==> src/rtl/emer_pkg.sv <==
// emer_pkg
//   Shared definitions for the secondary-road emergency request path.
//   - CTRL_S0/S1/S2 : state codes reported by the emergency controller
//   - req_state_e   : request FSM encodings used by emer_request_gen
//   - norm_ctrl     : folds the illegal controller code 2'b11 onto S0
package emer_pkg;

  localparam logic [1:0] CTRL_S0 = 2'b00;  // red
  localparam logic [1:0] CTRL_S1 = 2'b01;  // green (acts as the acknowledge)
  localparam logic [1:0] CTRL_S2 = 2'b10;  // yellow

  typedef enum logic [1:0] {
    ST_IDLE     = 2'b00,
    ST_REQ      = 2'b01,
    ST_SERVICE  = 2'b10,
    ST_COOLDOWN = 2'b11
  } req_state_e;

  // The controller should never report 2'b11; treat it as red so that a
  // glitch there cannot masquerade as yellow or as an acknowledge.
  function automatic logic [1:0] norm_ctrl(input logic [1:0] s);
    return (s == 2'b11) ? CTRL_S0 : s;
  endfunction

endpackage

==> src/rtl/emer_request_gen_if.sv <==
// emer_request_gen_if
//   Request/acknowledge link between the emergency request generator and
//   the emergency controller.
//   - emer_signal : request level, driven by the generator
//   - ctrl_state  : controller state (00 red, 01 green, 10 yellow), driven
//                   by the controller; green doubles as the acknowledge
//   Modports: master = request generator, slave = controller.
interface emer_request_gen_if;

  logic       emer_signal;
  logic [1:0] ctrl_state;

  modport master (output emer_signal, input  ctrl_state);
  modport slave  (input  emer_signal, output ctrl_state);

endinterface

==> src/rtl/emer_request_gen_debounce.sv <==
// emer_debounce
//   Two-flop synchroniser followed by a stability filter for the raw
//   emergency input. The filtered level only follows the synced input once
//   it has differed from the current level for DEB_CYCLES consecutive clocks.
//   Ports:
//   - clk, reset : system clock, synchronous active-high reset
//   - raw        : asynchronous raw input, active high
//   - press      : one-clk strobe on each rising edge of the filtered level
module emer_debounce #(
  parameter int DEB_CYCLES = 16
) (
  input  logic clk,
  input  logic reset,
  input  logic raw,
  output logic press
);

  localparam int CW = $clog2(DEB_CYCLES) + 1;
  localparam logic [CW-1:0] LAST = CW'(DEB_CYCLES - 1);

  logic [1:0]    sync_q;
  logic          level_q;
  logic [CW-1:0] cnt_q;

  // cnt_q counts consecutive synced samples that disagree with level_q;
  // any agreeing sample restarts the count. The strobe is raised on the
  // same edge that the level rises, so it is exactly one clock wide.
  always_ff @(posedge clk) begin
    if (reset) begin
      sync_q  <= 2'b00;
      level_q <= 1'b0;
      cnt_q   <= '0;
      press   <= 1'b0;
    end else begin
      sync_q <= {sync_q[0], raw};
      press  <= 1'b0;
      if (sync_q[1] == level_q) begin
        cnt_q <= '0;
      end else if (cnt_q == LAST) begin
        level_q <= sync_q[1];
        cnt_q   <= '0;
        press   <= sync_q[1];
      end else begin
        cnt_q <= cnt_q + 1'b1;
      end
    end
  end

endmodule

==> src/rtl/emer_request_gen.sv <==
// emer_request_gen
//   Front end of the secondary-road emergency path. Debounces the raw
//   emergency input, raises emer_signal until the controller acknowledges
//   (goes green), then watches for the yellow -> red transition that marks
//   the end of service. One extra press is queued, ack timeouts are
//   reported and completed services are counted.
//   Ports:
//   - clk, reset   : system clock, synchronous active-high reset
//   - emer_raw     : asynchronous raw emergency input
//   - tick_1hz     : one-clk strobe per second
//   - ctrl_if      : master side of emer_request_gen_if (emer_signal out,
//                    ctrl_state in)
//   - pending      : a second press is queued
//   - ack_fault    : one-clk pulse when the ack timeout expires
//   - served_count : completed services, wraps modulo 2^CNT_W
//   Build option: define EMER_COOLDOWN_EN to add a COOLDOWN_SEC-second
//   lockout after each service (presses during it are queued). Without it,
//   completion returns straight to IDLE.
module emer_request_gen
  import emer_pkg::*;
#(
  parameter int         DEB_CYCLES   = 16,
  parameter logic [3:0] ACK_TIMEOUT  = 4'd8,
  parameter logic [3:0] COOLDOWN_SEC = 4'd5,
  parameter int         CNT_W        = 8
) (
  input  logic                 clk,
  input  logic                 reset,
  input  logic                 emer_raw,
  input  logic                 tick_1hz,
  emer_request_gen_if.master   ctrl_if,
  output logic                 pending,
  output logic                 ack_fault,
  output logic [CNT_W-1:0]     served_count
);

  logic       press;
  logic       emer_q;
  req_state_e state;
  logic [3:0] wait_cnt;
  logic [1:0] prev_ctrl;
  logic [1:0] ctrl_now;
  logic       completion;

`ifdef EMER_COOLDOWN_EN
  logic [3:0] cool_cnt;
`else
  logic       unused_cooldown_sec;
  assign unused_cooldown_sec = ^COOLDOWN_SEC;
`endif

  emer_debounce #(
    .DEB_CYCLES(DEB_CYCLES)
  ) u_deb (
    .clk   (clk),
    .reset (reset),
    .raw   (emer_raw),
    .press (press)
  );

  assign ctrl_now            = norm_ctrl(ctrl_if.ctrl_state);
  assign completion          = (prev_ctrl == CTRL_S2) && (ctrl_now == CTRL_S0);
  assign ctrl_if.emer_signal = emer_q;

  // Request FSM. prev_ctrl remembers the previous (normalised) controller
  // state so that only a genuine yellow -> red step counts as completion.
  // In REQ the ack is tested before the tick, so a simultaneous tick can
  // never turn an acknowledged request into a fault.
  always_ff @(posedge clk) begin
    if (reset) begin
      state        <= ST_IDLE;
      emer_q       <= 1'b0;
      pending      <= 1'b0;
      ack_fault    <= 1'b0;
      served_count <= '0;
      wait_cnt     <= '0;
      prev_ctrl    <= CTRL_S0;
`ifdef EMER_COOLDOWN_EN
      cool_cnt     <= '0;
`endif
    end else begin
      ack_fault <= 1'b0;
      prev_ctrl <= ctrl_now;
      case (state)
        ST_IDLE: begin
          if (pending || press) begin
            pending  <= 1'b0;
            state    <= ST_REQ;
            emer_q   <= 1'b1;
            wait_cnt <= '0;
          end
        end
        ST_REQ: begin
          if (ctrl_now == CTRL_S1) begin
            state  <= ST_SERVICE;
            emer_q <= 1'b0;
          end else if (tick_1hz) begin
            if (wait_cnt + 4'd1 == ACK_TIMEOUT) begin
              ack_fault <= 1'b1;
              emer_q    <= 1'b0;
              pending   <= 1'b0;
              state     <= ST_IDLE;
            end else begin
              wait_cnt <= wait_cnt + 4'd1;
            end
          end
        end
        ST_SERVICE: begin
          if (press) begin
            pending <= 1'b1;
          end
          if (completion) begin
            served_count <= served_count + 1'b1;
`ifdef EMER_COOLDOWN_EN
            state    <= ST_COOLDOWN;
            cool_cnt <= '0;
`else
            state    <= ST_IDLE;
`endif
          end
        end
`ifdef EMER_COOLDOWN_EN
        ST_COOLDOWN: begin
          if (press) begin
            pending <= 1'b1;
          end
          if (tick_1hz) begin
            if (cool_cnt + 4'd1 == COOLDOWN_SEC) begin
              state <= ST_IDLE;
            end else begin
              cool_cnt <= cool_cnt + 4'd1;
            end
          end
        end
`endif
        default: begin
          state  <= ST_IDLE;
          emer_q <= 1'b0;
        end
      endcase
    end
  end

endmodule

==> src/flat_wrapper.sv <==
// flat-port wrapper written by rule: the top's interface ports become plain ports
module emer_request_gen_flat import emer_pkg::*;
#(
  parameter int         DEB_CYCLES   = 16,
  parameter logic [3:0] ACK_TIMEOUT  = 4'd8,
  parameter logic [3:0] COOLDOWN_SEC = 4'd5,
  parameter int         CNT_W        = 8
)
  (clk, reset, emer_raw, tick_1hz, pending, ack_fault, served_count, ctrl_if_emer_signal, ctrl_if_ctrl_state);
  emer_request_gen_if ctrl_if_i ();
  input  logic clk;
  input  logic reset;
  input  logic emer_raw;
  input  logic tick_1hz;
  output logic pending;
  output logic ack_fault;
  output logic [CNT_W-1:0] served_count;
  output wire logic [$bits(ctrl_if_i.emer_signal)-1:0] ctrl_if_emer_signal;
  input wire logic [$bits(ctrl_if_i.ctrl_state)-1:0] ctrl_if_ctrl_state;
  assign ctrl_if_emer_signal = ctrl_if_i.emer_signal;
  assign ctrl_if_i.ctrl_state = ctrl_if_ctrl_state;
  emer_request_gen #(.DEB_CYCLES(DEB_CYCLES), .ACK_TIMEOUT(ACK_TIMEOUT), .COOLDOWN_SEC(COOLDOWN_SEC), .CNT_W(CNT_W)) u_core (.clk(clk), .reset(reset), .emer_raw(emer_raw), .tick_1hz(tick_1hz), .ctrl_if(ctrl_if_i), .pending(pending), .ack_fault(ack_fault), .served_count(served_count));
endmodule
==> config.mk <==
export PLATFORM = asap7
export DESIGN_NAME = emer_request_gen_flat
export DESIGN_NICKNAME = d
export VERILOG_FILES = /design/src/rtl/emer_pkg.sv /design/src/rtl/emer_request_gen_if.sv /design/src/rtl/emer_request_gen_debounce.sv /design/src/rtl/emer_request_gen.sv /design/src/flat_wrapper.sv
export SDC_FILE = /design/constraint.sdc
export NUM_CORES = 1
export LEC_CHECK = 0
export BUFFER_PORTS_ARGS = -buffer_cell BUFx2_ASAP7_75t_R
export CORE_MARGIN = 1.2
export CORE_UTILIZATION = 35
export CORNER = BC
export DETAILED_ROUTE_END_ITERATION = 6
export PLACE_DENSITY_LB_ADDON = 0.15
export RECOVER_POWER = 100
export SLEW_MARGIN = 20
export SYNTH_ARGS = -nofsm -noshare
export SYNTH_HDL_FRONTEND = slang
export SYNTH_SLANG_ARGS = --single-unit
==> constraint.sdc <==
# times in ps, capacitances in fF
create_clock -name clk -period 420 [get_ports clk]
set_input_delay 84 -clock clk [delete_from_list [all_inputs] [get_ports clk]]
set_output_delay 84 -clock clk [all_outputs]
set_load 3 [all_outputs]
==> asap7_excerpts/config.mk <==
# Some lines of asap7/config.mk
# A value set with ?= is a default, which the design's own settings replace.
export DONT_USE_CELLS          = *x1p*_ASAP7* *xp*_ASAP7*
export DONT_USE_CELLS          += SDF* ICG*
export PLACE_DENSITY ?= 0.60
export MIN_ROUTING_LAYER       ?= M2
export MIN_CLK_ROUTING_LAYER   ?= M4
export MAX_ROUTING_LAYER       ?= M7
==> asap7_excerpts/tech.lef <==
# Some lines of asap7/lef/asap7_tech_1x_201209.lef
LAYER M1
  TYPE ROUTING ;
  DIRECTION VERTICAL ;
  PITCH 0.036 ;
  WIDTH 0.018 ;
END M1
LAYER M2
  TYPE ROUTING ;
  DIRECTION HORIZONTAL ;
  WIDTH 0.018 ;
  PITCH 0.045 0.036 ;
END M2
LAYER M3
  TYPE ROUTING ;
  DIRECTION VERTICAL ;
  PITCH 0.036 ;
  WIDTH 0.018 ;
END M3
LAYER M4
  TYPE ROUTING ;
  DIRECTION HORIZONTAL ;
  PITCH 0.048 ;
  WIDTH 0.024 ;
END M4
LAYER M5
  TYPE ROUTING ;
  DIRECTION VERTICAL ;
  PITCH 0.048 ;
  WIDTH 0.024 ;
END M5
LAYER M6
  TYPE ROUTING ;
  DIRECTION HORIZONTAL ;
  PITCH 0.064 ;
  WIDTH 0.032 ;
END M6
LAYER M7
  TYPE ROUTING ;
  DIRECTION VERTICAL ;
  PITCH 0.064 ;
  WIDTH 0.032 ;
  TYPE ROUTING ;
  DIRECTION VERTICAL ;
END M7
# Some lines of asap7/lef/asap7sc7p5t_28_R_1x_220121a.lef
SITE asap7sc7p5t
  CLASS CORE ;
  SIZE 0.054 BY 0.270 ;
END asap7sc7p5t
==> asap7_excerpts/setRC.tcl <==
# Some lines of asap7/setRC.tcl
# Resistance in kohm and capacitance in fF, per um of wire. Final timing uses extracted values instead.
set_layer_rc -layer M2 -resistance 4.62311E-02 -capacitance 1.84542E-01
set_layer_rc -layer M3 -resistance 3.63251E-02 -capacitance 1.53955E-01
set_layer_rc -layer M4 -resistance 2.03083E-02 -capacitance 1.89434E-01
set_layer_rc -layer M5 -resistance 1.93005E-02 -capacitance 1.71593E-01
set_layer_rc -layer M6 -resistance 1.18619E-02 -capacitance 1.76146E-01
set_layer_rc -layer M7 -resistance 1.25311E-02 -capacitance 1.47030E-01
set_wire_rc -signal -resistance 3.23151E-02 -capacitance 1.73323E-01
set_wire_rc -clock -resistance 5.13971E-02 -capacitance 1.44549E-01
==> asap7_excerpts/cells.lib <==
/* An excerpt, not the whole library; the values are those that the flow read. Cells: for some kinds
   of gate, the type with the most instances after synthesis of the first run. It also covers part
   of the worst setup path after synthesis of the first run. Delay tables are given for some arcs of
   that path, cut to the rows and columns near its slews and loads. Where several tables fit an
   arc's edges, the slowest sets its delay; tables that set no delay on this path are left out. The
   other tables are samples, cut to their first index points. Units and nominal conditions, the same
   in each file, are given once. Other cells, attributes and tables are omitted. */
/* asap7/lib/NLDM/asap7sc7p5t_INVBUF_RVT_FF_nldm_220122.lib.gz */
library (asap7sc7p5t_INVBUF_RVT_FF_nldm_211120) {
  delay_model : table_lookup;
  capacitive_load_unit (1,ff);
  leakage_power_unit : "1pW";
  time_unit : "1ps";
  voltage_unit : "1V";
  nom_temperature : 0;
  nom_voltage : 0.77;
  operating_conditions (PVT_0P77V_0C) {
    process : 1;
    temperature : 0;
    voltage : 0.77;
  }
  cell (INVx1_ASAP7_75t_R) {
    area : 0.04374;
    leakage_power () {
      value : 32.6162;
    }
    pin (Y) {
      direction : output;
      function : "!A";
    }
    pin (A) {
      direction : input;
      capacitance : 0.683716;
      rise_capacitance : 0.683678;
      fall_capacitance : 0.683716;
    }
  }
}
/* asap7/lib/NLDM/asap7sc7p5t_SIMPLE_RVT_FF_nldm_211120.lib.gz */
library (asap7sc7p5t_SIMPLE_RVT_FF_nldm_250407) {
  lu_table_template (delay_template_7x7) {
    variable_1 : input_net_transition;
    variable_2 : total_output_net_capacitance;
  }
  power_lut_template (power_template_7x7) {
    variable_1 : input_transition_time;
    variable_2 : total_output_net_capacitance;
  }
  cell (AND3x1_ASAP7_75t_R) {
    area : 0.08748;
    cell_leakage_power : 64.4823;
    leakage_power () {
      value : 64.4823;
    }
    pin (Y) {
      direction : output;
      function : "(A * B * C)";
      internal_power () {
        related_pin : "C";
        rise_power (power_template_7x7) {
          index_1 ("5, 10");
          index_2 ("0.72, 1.44, 2.88");
          values ( \
            "0.362125, 0.371959, 0.383826", \
            "0.351447, 0.361175, 0.373079" \
          );
        }
      }
    }
    pin (A) {
      direction : input;
      capacitance : 0.653322;
      rise_capacitance : 0.652422;
      fall_capacitance : 0.653322;
    }
    pin (B) {
      direction : input;
      capacitance : 0.612447;
      rise_capacitance : 0.612447;
      fall_capacitance : 0.601276;
    }
    pin (C) {
      direction : input;
      capacitance : 0.645417;
      rise_capacitance : 0.645417;
      fall_capacitance : 0.633478;
    }
  }
  cell (AND3x2_ASAP7_75t_R) {
    area : 0.10206;
    pin (Y) {
      direction : output;
      function : "(A * B * C)";
      timing () {
        related_pin : "C";
        timing_sense : positive_unate;
        timing_type : combinational;
        cell_rise (delay_template_7x7) {
          index_1 ("10, 20, 40");
          index_2 ("1.44, 2.88, 5.76");
          values ( \
            "21.5565, 24.4839, 29.3456", \
            "22.8341, 25.763, 30.6164", \
            "24.8464, 27.8319, 32.7705" \
          );
        }
      }
    }
    pin (A) {
      direction : input;
      capacitance : 0.654126;
      rise_capacitance : 0.653265;
      fall_capacitance : 0.654126;
    }
    pin (B) {
      direction : input;
      capacitance : 0.612335;
      rise_capacitance : 0.612335;
      fall_capacitance : 0.60135;
    }
    pin (C) {
      direction : input;
      capacitance : 0.645518;
      rise_capacitance : 0.645518;
      fall_capacitance : 0.633676;
    }
  }
  cell (NAND2x1_ASAP7_75t_R) {
    area : 0.08748;
    pin (Y) {
      direction : output;
      function : "(!A) + (!B)";
      timing () {
        related_pin : "B";
        timing_sense : negative_unate;
        timing_type : combinational;
        cell_rise (delay_template_7x7) {
          index_1 ("5, 10, 20");
          index_2 ("0.72, 1.44, 2.88");
          values ( \
            "6.22961, 8.31209, 12.2772", \
            "7.80387, 9.91639, 13.8902", \
            "10.0462, 12.84, 17.2648" \
          );
        }
      }
    }
    pin (A) {
      direction : input;
      capacitance : 1.07898;
      rise_capacitance : 1.07898;
      fall_capacitance : 1.04531;
    }
    pin (B) {
      direction : input;
      capacitance : 1.08055;
      rise_capacitance : 1.07894;
      fall_capacitance : 1.08055;
    }
  }
  cell (OR5x1_ASAP7_75t_R) {
    area : 0.11664;
    pin (Y) {
      direction : output;
      function : "(A) + (B) + (C) + (D) + (E)";
      timing () {
        related_pin : "E";
        timing_sense : positive_unate;
        timing_type : combinational;
        cell_fall (delay_template_7x7) {
          index_1 ("10, 20, 40");
          index_2 ("0.72, 1.44, 2.88");
          values ( \
            "32.3439, 35.5111, 40.6736", \
            "33.7983, 36.968, 42.1233", \
            "36.176, 39.3605, 44.5211" \
          );
        }
      }
    }
    pin (A) {
      direction : input;
      capacitance : 0.56734;
      rise_capacitance : 0.56734;
      fall_capacitance : 0.565436;
    }
    pin (B) {
      direction : input;
      capacitance : 0.522478;
      rise_capacitance : 0.511084;
      fall_capacitance : 0.522478;
    }
    pin (C) {
      direction : input;
      capacitance : 0.520474;
      rise_capacitance : 0.508527;
      fall_capacitance : 0.520474;
    }
    pin (D) {
      direction : input;
      capacitance : 0.52088;
      rise_capacitance : 0.508005;
      fall_capacitance : 0.52088;
    }
    pin (E) {
      direction : input;
      capacitance : 0.561649;
      rise_capacitance : 0.547954;
      fall_capacitance : 0.561649;
    }
  }
  cell (OR5x2_ASAP7_75t_R) {
    area : 0.13122;
    pin (Y) {
      direction : output;
      function : "(A) + (B) + (C) + (D) + (E)";
      timing () {
        related_pin : "E";
        timing_sense : positive_unate;
        timing_type : combinational;
        cell_fall (delay_template_7x7) {
          index_1 ("5, 10, 20");
          index_2 ("1.44, 2.88, 5.76");
          values ( \
            "38.7573, 42.3403, 48.0643", \
            "39.629, 43.2119, 48.9314", \
            "41.0687, 44.6497, 50.3752" \
          );
        }
      }
    }
    pin (A) {
      direction : input;
      capacitance : 0.567263;
      rise_capacitance : 0.567263;
      fall_capacitance : 0.565762;
    }
    pin (B) {
      direction : input;
      capacitance : 0.522543;
      rise_capacitance : 0.511176;
      fall_capacitance : 0.522543;
    }
    pin (C) {
      direction : input;
      capacitance : 0.520554;
      rise_capacitance : 0.508496;
      fall_capacitance : 0.520554;
    }
    pin (D) {
      direction : input;
      capacitance : 0.52043;
      rise_capacitance : 0.507623;
      fall_capacitance : 0.52043;
    }
    pin (E) {
      direction : input;
      capacitance : 0.562403;
      rise_capacitance : 0.54886;
      fall_capacitance : 0.562403;
    }
  }
  cell (XOR2x1_ASAP7_75t_R) {
    area : 0.17496;
    pin (Y) {
      direction : output;
      function : "(A * !B) + (!A * B)";
      timing () {
        related_pin : "A";
        timing_sense : positive_unate;
        timing_type : combinational;
        when : "!B";
        cell_fall (delay_template_7x7) {
          index_1 ("5, 10");
          index_2 ("0.72, 1.44");
          values ( \
            "16.1267, 17.5596", \
            "17.2522, 18.6806" \
          );
        }
      }
    }
    pin (A) {
      direction : input;
      capacitance : 1.70045;
      rise_capacitance : 1.70045;
      fall_capacitance : 1.6877;
    }
    pin (B) {
      direction : input;
      capacitance : 1.69692;
      rise_capacitance : 1.69692;
      fall_capacitance : 1.63552;
    }
  }
}
/* asap7/lib/NLDM/asap7sc7p5t_SEQ_RVT_FF_nldm_220123.lib */
library (asap7sc7p5t_SEQ_RVT_FF_nldm_220123) {
  power_lut_template (passive_power_template_7x1) {
    variable_1 : input_transition_time;
  }
  cell (DFFHQNx1_ASAP7_75t_R) {
    area : 0.2916;
    leakage_power () {
      value : 150.698;
    }
    pin (QN) {
      direction : output;
      function : "IQN";
    }
    pin (CLK) {
      direction : input;
      capacitance : 0.52201;
      rise_capacitance : 0.517449;
      fall_capacitance : 0.52201;
      internal_power () {
        when : "(!D * !QN)";
        fall_power (passive_power_template_7x1) {
          index_1 ("5, 10");
          values ( \
            "0.729938, 0.724046" \
          );
        }
      }
    }
    pin (D) {
      direction : input;
      capacitance : 0.62135;
      rise_capacitance : 0.62135;
      fall_capacitance : 0.619256;
    }
    ff (IQN,IQNN) {
      clocked_on : "CLK";
      next_state : "!D";
    }
  }
}
# Use of the excerpt's cells after synthesis of the first run
[synth_cell_usage]
columns = ["lib_cell", "count", "area_um2"]
rows = [
  ["DFFHQNx1", 28, 8.165],
  ["INVx1", 22, 0.962],
  ["AND3x1", 15, 1.312],
  ["NAND2x1", 12, 1.050],
  ["OR5x1", 3, 0.350],
  ["XOR2x1", 1, 0.175],
  ["OR5x2", 1, 0.131],
  ["AND3x2", 1, 0.102],
  ["types not in the excerpt (21)", 62, 6.474],
  ["total", 145, 18.721],
]

# Worst setup path after synthesis of the first run, arc by arc
# Ideal clock, no wire load.
[synth_launch]
path_kind = "input to register"
port_arrival_ps = 84.0
[synth_arcs]
columns = ["lib_cell", "pins", "edge_in_out", "in_slew_ps", "fanout", "load_cap_fF", "cell_delay_ps", "out_arrival_ps"]
rows = [
  ["XOR2x1", "A -> Y", "fall -> fall", 0.0, 1, 0.56, 14.7, 98.7],
  ["OR5x2", "E -> Y", "fall -> fall", 6.8, 7, 4.65, 46.2, 144.9],
  ["OR5x1", "E -> Y", "fall -> fall", 22.8, 2, 1.68, 38.2, 183.0],
  ["NAND2x1", "B -> Y", "fall -> rise", 16.7, 1, 0.65, 9.0, 192.1],
  ["AND3x2", "C -> Y", "rise -> rise", 12.8, 1, 0.62, 20.2, 212.3],
]
[synth_path_end]
t_arrival_ps = 212.3
required_time_ps = 404.8
setup_slack_ps = 192.5

==> results_dict.tcl, run 1 <==
set metrics [dict create \
    wl_m3_um 144 \
    core_um2 50.8 \
    dpl_cell_area_um2 21.0 \
    ys_seq_elements 28 \
    cts_tree "done" \
    hold_viol_final 0 \
    grt_pass1_wl_um 510 \
    antenna_left 0 \
    worstSetupPathType "flip-flop to flip-flop" \
    finalCriticalPeriod_ps 220 \
    routedWlPerCell_um 1.38 \
    synthCells 145 \
    cp_max_fo 7 \
    slew_headroom_pct 65.3 \
    antenna_cells 0 \
    slew_violations 0 \
    finalHoldWorstSlack_ps 34.8 \
    crit_arrival_ps 249 \
    hpwlAfterDp_um 220 \
    grt_overflow 0 \
    cts_resized 0 \
    row_count 26 \
    postCtsSetupBuffers 0 \
    final-setup-viol-count 0 \
    dp_cells 208 \
    die_x_um 9.71 \
    worstPathRequired_ps 449 \
    setup_tns_ps 0 \
    dr.pass1.iters 3 \
    vias 1212 \
    io_buffers 16 \
    drive_gt1_share_pct 30.0 \
    clk_path_buf_depth 2 \
    cp-end-kind "flip-flop" \
    clk_latency_ps 38 \
    outcome "finished, final reports clean" \
    yosys_warnings 1 \
    ir_drop_mv 1.58 \
    drtIter0Drc 29 \
    syn_area_um2 18.7 \
    grt_pass1_vias 1226 \
    gp_congestion 0.507 \
    skew_ps 3.47 \
    drt-m2-wl_um 116 \
    hold_path.class "flip-flop to flip-flop" \
    io_pins 17 \
    min_period_over_period_pct 52.4 \
    final_nets 167 \
    grt_usage_pct 3.99 \
    p_leak_nw 12.9 \
    max_slew.worst_pin.slew_ps 111 \
    remaining_drc_errors 0 \
    wl_m4_um 15 \
    dieArea_um2 94.3 \
    die_y_um 9.71 \
    cts-root-buf "BUFx2" \
    fmax_mhz 4540 \
    fin_cells 212 \
    powerDensity_nw_per_um2 7190 \
    synth-seq-area-share_pct 43.6 \
    yosysUniqueCellTypes 29 \
    start_kind "flip-flop" \
    cts_sinks 28 \
    cap_violations 0 \
    clk_pin_slew_ps 35 \
    synth_nets 151 \
    htreeDepth 1 \
    area_growth_pct 13.9 \
    async_flop_share_pct 0 \
    topRoutingLayerUsed "M5" \
    reg2reg_slack_ps 200 \
    design_area_um2 21.3 \
    rsz0062_at_grt "false" \
    ctsHoldBuffers 0 \
    avgViaCountPerCell 5.72 \
    ys.flop_type "DFFHQNx1" \
    syn_area_per_cell_um2 0.129 \
    grt_max_degree 23 \
    cts_made_buffers 3 \
    postLayoutCoreUtil_pct 42.0 \
    initial_core_util_pct 36.9 \
    routed_wl_um 292 \
]
==> power by group <==
group / internal (mW) / switching (mW) / leakage (nW) / total (mW)
sequential: 0.101 / 0.000515 / 4.61 / 0.101
clock: 0.0156 / 0.0302 / 0.217 / 0.0457
combinational: 0.00268 / 0.00391 / 8.07 / 0.00660
==> per-layer routing <==
metal	vias up	global-route usage, %
M6	0	0
M4	17	1.26
M7	-	0
M2	645	7.89
M3	42	8.28
M5	0	1.87
M1	508	-
==> synth_stat cells, drive strengths merged, types with 5 or more instances <==
library cell / count / area, µm²
AND2: 7 / 0.612
AND3: 16 / 1.41
BUF: 5 / 0.365
DFFHQN: 28 / 8.16
INV: 23 / 1.02
NAND2: 12 / 1.05
NOR2: 6 / 0.525
OA21: 7 / 0.714
OR3: 5 / 0.452
==> area by class of cell <==
type,count,area [µm²]
fill,278,29.5
multi-input combinational,89,9.14
sequential,28,8.16
tap,52,1.52
timing repair buffer,16,1.17
inverter,23,1.01
clock buffer,4,0.335
==> placed cells by master, fill, tap and decap left out, types with 4 or more instances in the layout <==
master	synthesis	final
OA21x2	7	7
NOR2x1	6	6
OA211x2	4	4
OR5x1	3	4
OR3x1	4	5
AND2x2	7	7
DFFHQNx1	28	28
INVx1	22	23
AO21x1	4	4
NAND2x1	12	12
AND3x1	15	15
BUFx2	5	19
OAI21x1	4	4
AOI21x1	4	4
==> critical path: stages, from the launching register on <==
cell and delay, ps:
DFFHQNx1 59, INVx1 29, OR5x1 52, OR5x1 40, NAND2x1 10, AND3x2 20
==> state kept, by name (all words and copies together), names as in the netlist, 2 cells and up <==
name and flops:
u_core.u_deb.cnt_q 5, u_core.prev_ctrl 2, u_core.state 2, u_core.served_count 8
u_core.u_deb.sync_q 2, u_core.wait_cnt 4
==> cell families (layout without fill, tap and decap cells) <==
kind of cell	Yosys count	in the layout	synth area share, %
simple gates	59	59	29.7
flops	28	28	43.6
buf+inv	28	43	7.40
compound gates	25	25	14.8
xor+xnor	5	5	4.52
==> worst paths after layout <==
path / endpoint / start / depth (start not counted)
hold reg to reg: u_core.u_deb.sync_q[1] / u_core.u_deb.sync_q[0] / 1
hold / removal: u_core.u_deb.sync_q[1] / u_core.u_deb.sync_q[0] / 1
setup / recovery: u_core.served_count[4] / u_core.state[0] / 5
setup reg to reg: u_core.served_count[4] / u_core.state[0] / 5
==> per-stage QoR <==
stage          setup WS (ps)  total power, mW
6_report                 200            0.153
5_1_grt                  192            0.158
4_1_cts                  210            0.155
3_5_place_dp             166            0.112
3_3_place_gp             167            0.112
2_1_floorplan            192            0.110
(Power assumes the default switching activity.)
==> run 2: changes to the inputs <==
- clock period: 420 -> 195 ps (I/O delays scaled with it)
==> run 2 against run 1 <==
Compared with the run above: global-route usage increased by 0.18 points; sequential share of layout area decreased by 1.2 points; register-to-register slack got worse by 180 ps; flip-flop and latch count unchanged.
==> results_dict.tcl, run 2 (same netlist as run 1, synthesis figures left out) <==
set metrics [dict create \
    min_period_over_period_pct 92.2 \
    fmax_mhz 5560 \
    grt_usage_pct 4.17 \
    reg_top3 "u_core.served_count: 8 flops, u_core.u_deb.cnt_q: 5 flops, u_core.wait_cnt: 4 flops" \
    cts_sinks 28 \
    slew_headroom_pct 78.5 \
    core_um2 50.8 \
    grt_pass1_vias 1217 \
    max_slew.worst_pin.slew_ps 68.7 \
    cts_resized 0 \
    final_nets 176 \
    powerDensity_nw_per_um2 15100 \
    worstPathRequired_ps 225 \
    rsz0062_at_grt "false" \
    hpwlAfterDp_um 246 \
    grt_pass1_wl_um 526 \
    postLayoutCoreUtil_pct 43.4 \
    cts_tree "done" \
    vias 1260 \
    cts_made_buffers 3 \
    hold_path.class "primary input to flip-flop" \
    layout_commonest_cell "DFFHQNx1" \
    gp_congestion 0.518 \
    grt_max_degree 16 \
    cap_violations 0 \
    clk_latency_ps 39 \
    postCtsSetupBuffers 0 \
    die_x_um 9.71 \
    antenna_left 0 \
    area_growth_pct 17.8 \
    p_leak_nw 13.8 \
    drtIter0Drc 12 \
    io_buffers 16 \
    dieArea_um2 94.3 \
    hold_viol_final 0 \
    fin_ws_ps 15.3 \
    final-setup-viol-count 0 \
    io_pins 17 \
    cp_max_fo 7 \
    row_count 26 \
    layout_common_cells "DFFHQNx1 (27), BUFx2 (25), INVx1 (23)" \
    initial_core_util_pct 36.9 \
    crit_arrival_ps 210 \
    skew_ps 4.11 \
    pre_cts_ws_ps -7.88 \
    worstSetupPathType "flip-flop to flip-flop" \
    slew_violations 0 \
    cp-end-kind "flip-flop" \
    ir_drop_mv 3.21 \
    cts-root-buf "BUFx2" \
    avgViaCountPerCell 5.70 \
    dr.pass1.iters 2 \
    die_y_um 9.71 \
    finalCriticalPeriod_ps 180 \
    drive_gt1_share_pct 34.9 \
    antenna_cells 0 \
    regMostFlops "u_core.served_count" \
    largest_reg_flops 8 \
    outcome "finished, final reports clean" \
    remaining_drc_errors 0 \
    grt_overflow 0 \
    clk_path_buf_depth 2 \
    start_kind "flip-flop" \
    ctsHoldBuffers 0 \
    htreeDepth 1 \
    clk_pin_slew_ps 36 \
    routedWlPerCell_um 1.43 \
    routed_wl_um 315 \
]
==> run 2: per-stage QoR <==
step / hold slack [ps] / area (µm²) / cells / setup TNS (ps) / power (mW)
after floorplan: 32.7 / 18.7 / 145 / 0 / 0.237
after global placement: 33.0 / 21.8 / 217 / -6.47 / 0.242
after detailed placement: 33.7 / 21.8 / 217 / -8.56 / 0.242
after CTS: 7.44 / 22.2 / 221 / 0 / 0.336
after global routing: 5.90 / 22.1 / 221 / 0 / 0.342
final: 7.93 / 22.1 / 221 / 0 / 0.333
==> run 2: final timing paths <==
| kind | to | cells past startpoint | slack [ps] | start |
|---|---|---|---|---|
| setup / recovery | u_core.served_count[4] | 5 | 15 | u_core.state[0] |
| hold / removal | u_core.u_deb.sync_q[0] | 2 | 8 | emer_raw |
| setup reg to reg | u_core.served_count[4] | 5 | 15 | u_core.state[0] |
| hold reg to reg | u_core.u_deb.sync_q[1] | 1 | 35 | u_core.u_deb.sync_q[0] |
==> run 2: routing by layer <==
layer | up-vias | track usage [%] | routed length, µm
M3 | 39 | 8.31 | 161
M1 | 525 | - | -
M4 | 18 | 1.55 | 14
M7 | - | 0 | 0
M6 | 0 | 0 | 0
M2 | 678 | 8.75 | 127
M5 | 0 | 1.61 | 12
==> run 2: where the power goes <==
group / switching [mW] / total (mW) / internal, mW
Combinational: 0.00903 / 0.0161 / 0.00708
Sequential: 0.00114 / 0.218 / 0.217
Clock: 0.0659 / 0.0994 / 0.0335
Total: 0.0761 / 0.333 / 0.257
==> run 2: final cells by class <==
class,count,area [µm²]
inverters,23,1.01
repair buffers,25,1.87
well taps,52,1.52
multi-input cells,89,9.16
flip-flops and latches,28,8.18
clock buffers,4,0.335
fillers,283,28.7
==> run 2: worst max-delay path: stages (launching register included) <==
cell and delay [ps]:
DFFHQNx2 46, INVx1 9, OR5x2 46, OR5x1 39
NAND2x1 10, AND3x2 20
==> run 3: changes to the inputs <==
- PLACE_DENSITY: not set -> 0.59
- PLACE_DENSITY_LB_ADDON: 0.15 -> not set
==> run 3 against run 2 <==
Compared with the run above: register-to-register slack barely moved; non-clock buffer count unchanged; utilization is 0.11 points lower; critical path type unchanged; flip-flop and latch count is the same; largest power group unchanged.
==> results_dict.tcl, run 3 (same netlist as run 1, synthesis figures left out) <==
set metrics [dict create \
    start_kind "flip-flop" \
    hold_path.class "primary input to flip-flop" \
    timing.rr.start "u_core.state[0]" \
    min_to "u_core.u_deb.sync_q[0]" \
    fmax_mhz 5590 \
    p_leak_nw 13.7 \
    clk_pin_slew_ps 35 \
    rsz0062_at_grt "false" \
    cts_sinks 28 \
    cts_tree "done" \
    hold_viol_final 0 \
    die_x_um 9.71 \
    p_clk_share_pct 28.3 \
    critical_path.max_stage_delay_ps 47 \
    layout_common_cells "DFFHQNx1 (27), BUFx2 (25), INVx1 (23)" \
    drive_gt1_share_pct 34.3 \
    vias 1266 \
    ctsHoldBuffers 0 \
    reg2reg_slack_ps 16 \
    slew_violations 0 \
    fin_cells 221 \
    io_buffers 16 \
    outcome "finished, final reports clean" \
    powerDensity_nw_per_um2 14800 \
    topRoutingLayerUsed "M5" \
    regMostFlops "u_core.served_count" \
    max_slew.worst_pin.slew_ps 53.8 \
    cts-root-buf "BUFx2" \
    hpwlAfterDp_um 229 \
    reg2reg_depth 5 \
    cp-end-kind "flip-flop" \
    core_um2 50.8 \
    final-setup-viol-count 0 \
    postCtsSetupBuffers 0 \
    area_growth_pct 17.5 \
    gp_congestion 0.534 \
    dp_cells 217 \
    initial_core_util_pct 36.9 \
    cp_slowest_cell "DFFHQNx2" \
    r2r-end "u_core.served_count[4]" \
    slew_headroom_pct 83.2 \
    combPwrFrac_pct 4.9 \
    switching_share_pct 23.8 \
    cp_max_fo 7 \
    remaining_drc_errors 0 \
    grt_pass1_vias 1196 \
    cts_resized 0 \
    row_count 26 \
    htreeDepth 1 \
    io_pins 17 \
    dpl_cell_area_um2 21.8 \
    antenna_left 0 \
    dieArea_um2 94.3 \
    grt_max_degree 19 \
    design_area_um2 22.0 \
    die_y_um 9.71 \
    wl_m4_um 13 \
    crit_arrival_ps 209 \
    intPower_uw 248 \
    grt_usage_pct 3.90 \
    grt_pass1_wl_um 503 \
    crit_chain "INVx1, OR5x2, OR5x1, NAND2x1, AND3x2" \
    clk_path_buf_depth 2 \
    worstSetupPathType "flip-flop to flip-flop" \
    min_period_over_period_pct 91.8 \
    seq_power_share_pct 66.8 \
    final_nets 176 \
    worstPathRequired_ps 225 \
    cap_violations 0 \
    layout_commonest_cell "DFFHQNx1" \
    whs_path_depth 2 \
    cts_made_buffers 3 \
    antenna_cells 0 \
    clk_latency_ps 38 \
    avgViaCountPerCell 5.73 \
    reg_top3 "u_core.served_count: 8 flops, u_core.u_deb.cnt_q: 5 flops, u_core.wait_cnt: 4 flops" \
    drt-m2-wl_um 123 \
    skew_ps 3.05 \
    grt_overflow 0 \
    setup_tns_ps 0 \
    drtIter0Drc 11 \
    largest_reg_flops 8 \
    wl_m3_um 150 \
    routed_wl_um 296 \
    dr.pass1.iters 2 \
    routedWlPerCell_um 1.34 \
    hold_start "emer_raw" \
    ir_drop_mv 3.28 \
    p_sw_uw 77.7 \
    finalCriticalPeriod_ps 179 \
]
==> run 3: cell types whose count changed in the layout (fill, tap and decap cells not counted) <==
cell,delta
AO221x1,+1
AO221x2,-1
BUFx4f,-1
INVx3,+1
==> run 3: through the flow <==
stage                     hold WS [ps]  worst slack (ps)  util (%)  total power, mW
after global routing              5.94              10.0      43.3            0.334
after floorplan                   32.7              3.30         -            0.237
final                             8.48              16.0      43.3            0.326
after detailed placement          33.6             -7.57      43.0            0.242
after CTS                         7.63              15.7      43.6            0.329
after global placement            34.4             -5.99      43.0            0.242
==> run 3: metal layers <==
metal,vias to the layer above,track usage (%)
M3,51,7.99
M6,0,0
M7,-,0
M1,525,-
M4,13,1.38
M5,0,1.17
M2,677,8.27
==> run 3: cell type report <==
class                           count  area [µm²]
Multi-Input combinational cell     89        9.14
Inverter                           23        1.01
Tap cell                           52        1.52
Timing Repair Buffer               25        1.87
Clock buffer                        3       0.219
Clock inverter                      1      0.0729
Fill cell                         273        28.8
Sequential cell                    28        8.18
==> run 3: how the worst max path moves through the flow <==
stage                                     start                      to  slack (ps)  cells after the start
after floorplan                 u_core.state[0]  u_core.served_count[4]           3                      5
after CTS                       u_core.state[0]  u_core.served_count[4]          16                      5
after global routing            u_core.state[0]  u_core.served_count[4]          10                      5
after global placement    ctrl_if_ctrl_state[0]  u_core.served_count[4]          -6                      6
after detailed placement  ctrl_if_ctrl_state[0]  u_core.served_count[4]          -8                      6
final                           u_core.state[0]  u_core.served_count[4]          16                      5
==> run 3: critical path: cells and delay by family, from the launching register on <==
kind          cells  cell delay, ps
buf+inv           1               8
flops             1              47
simple gates      4             115
==> run 3: power by group through the flow <==
| stage | Sequential [mW] | Clock, mW | Combinational [mW] |
|---|---|---|---|
| 6_report | 0.218 | 0.0921 | 0.0159 |
| 5_1_grt | 0.218 | 0.0996 | 0.0167 |
| 3_3_place_gp | 0.226 | 0 | 0.0161 |
| 3_5_place_dp | 0.226 | 0 | 0.0161 |
| 2_1_floorplan | 0.226 | 0 | 0.0106 |
| 4_1_cts | 0.218 | 0.0946 | 0.0162 |
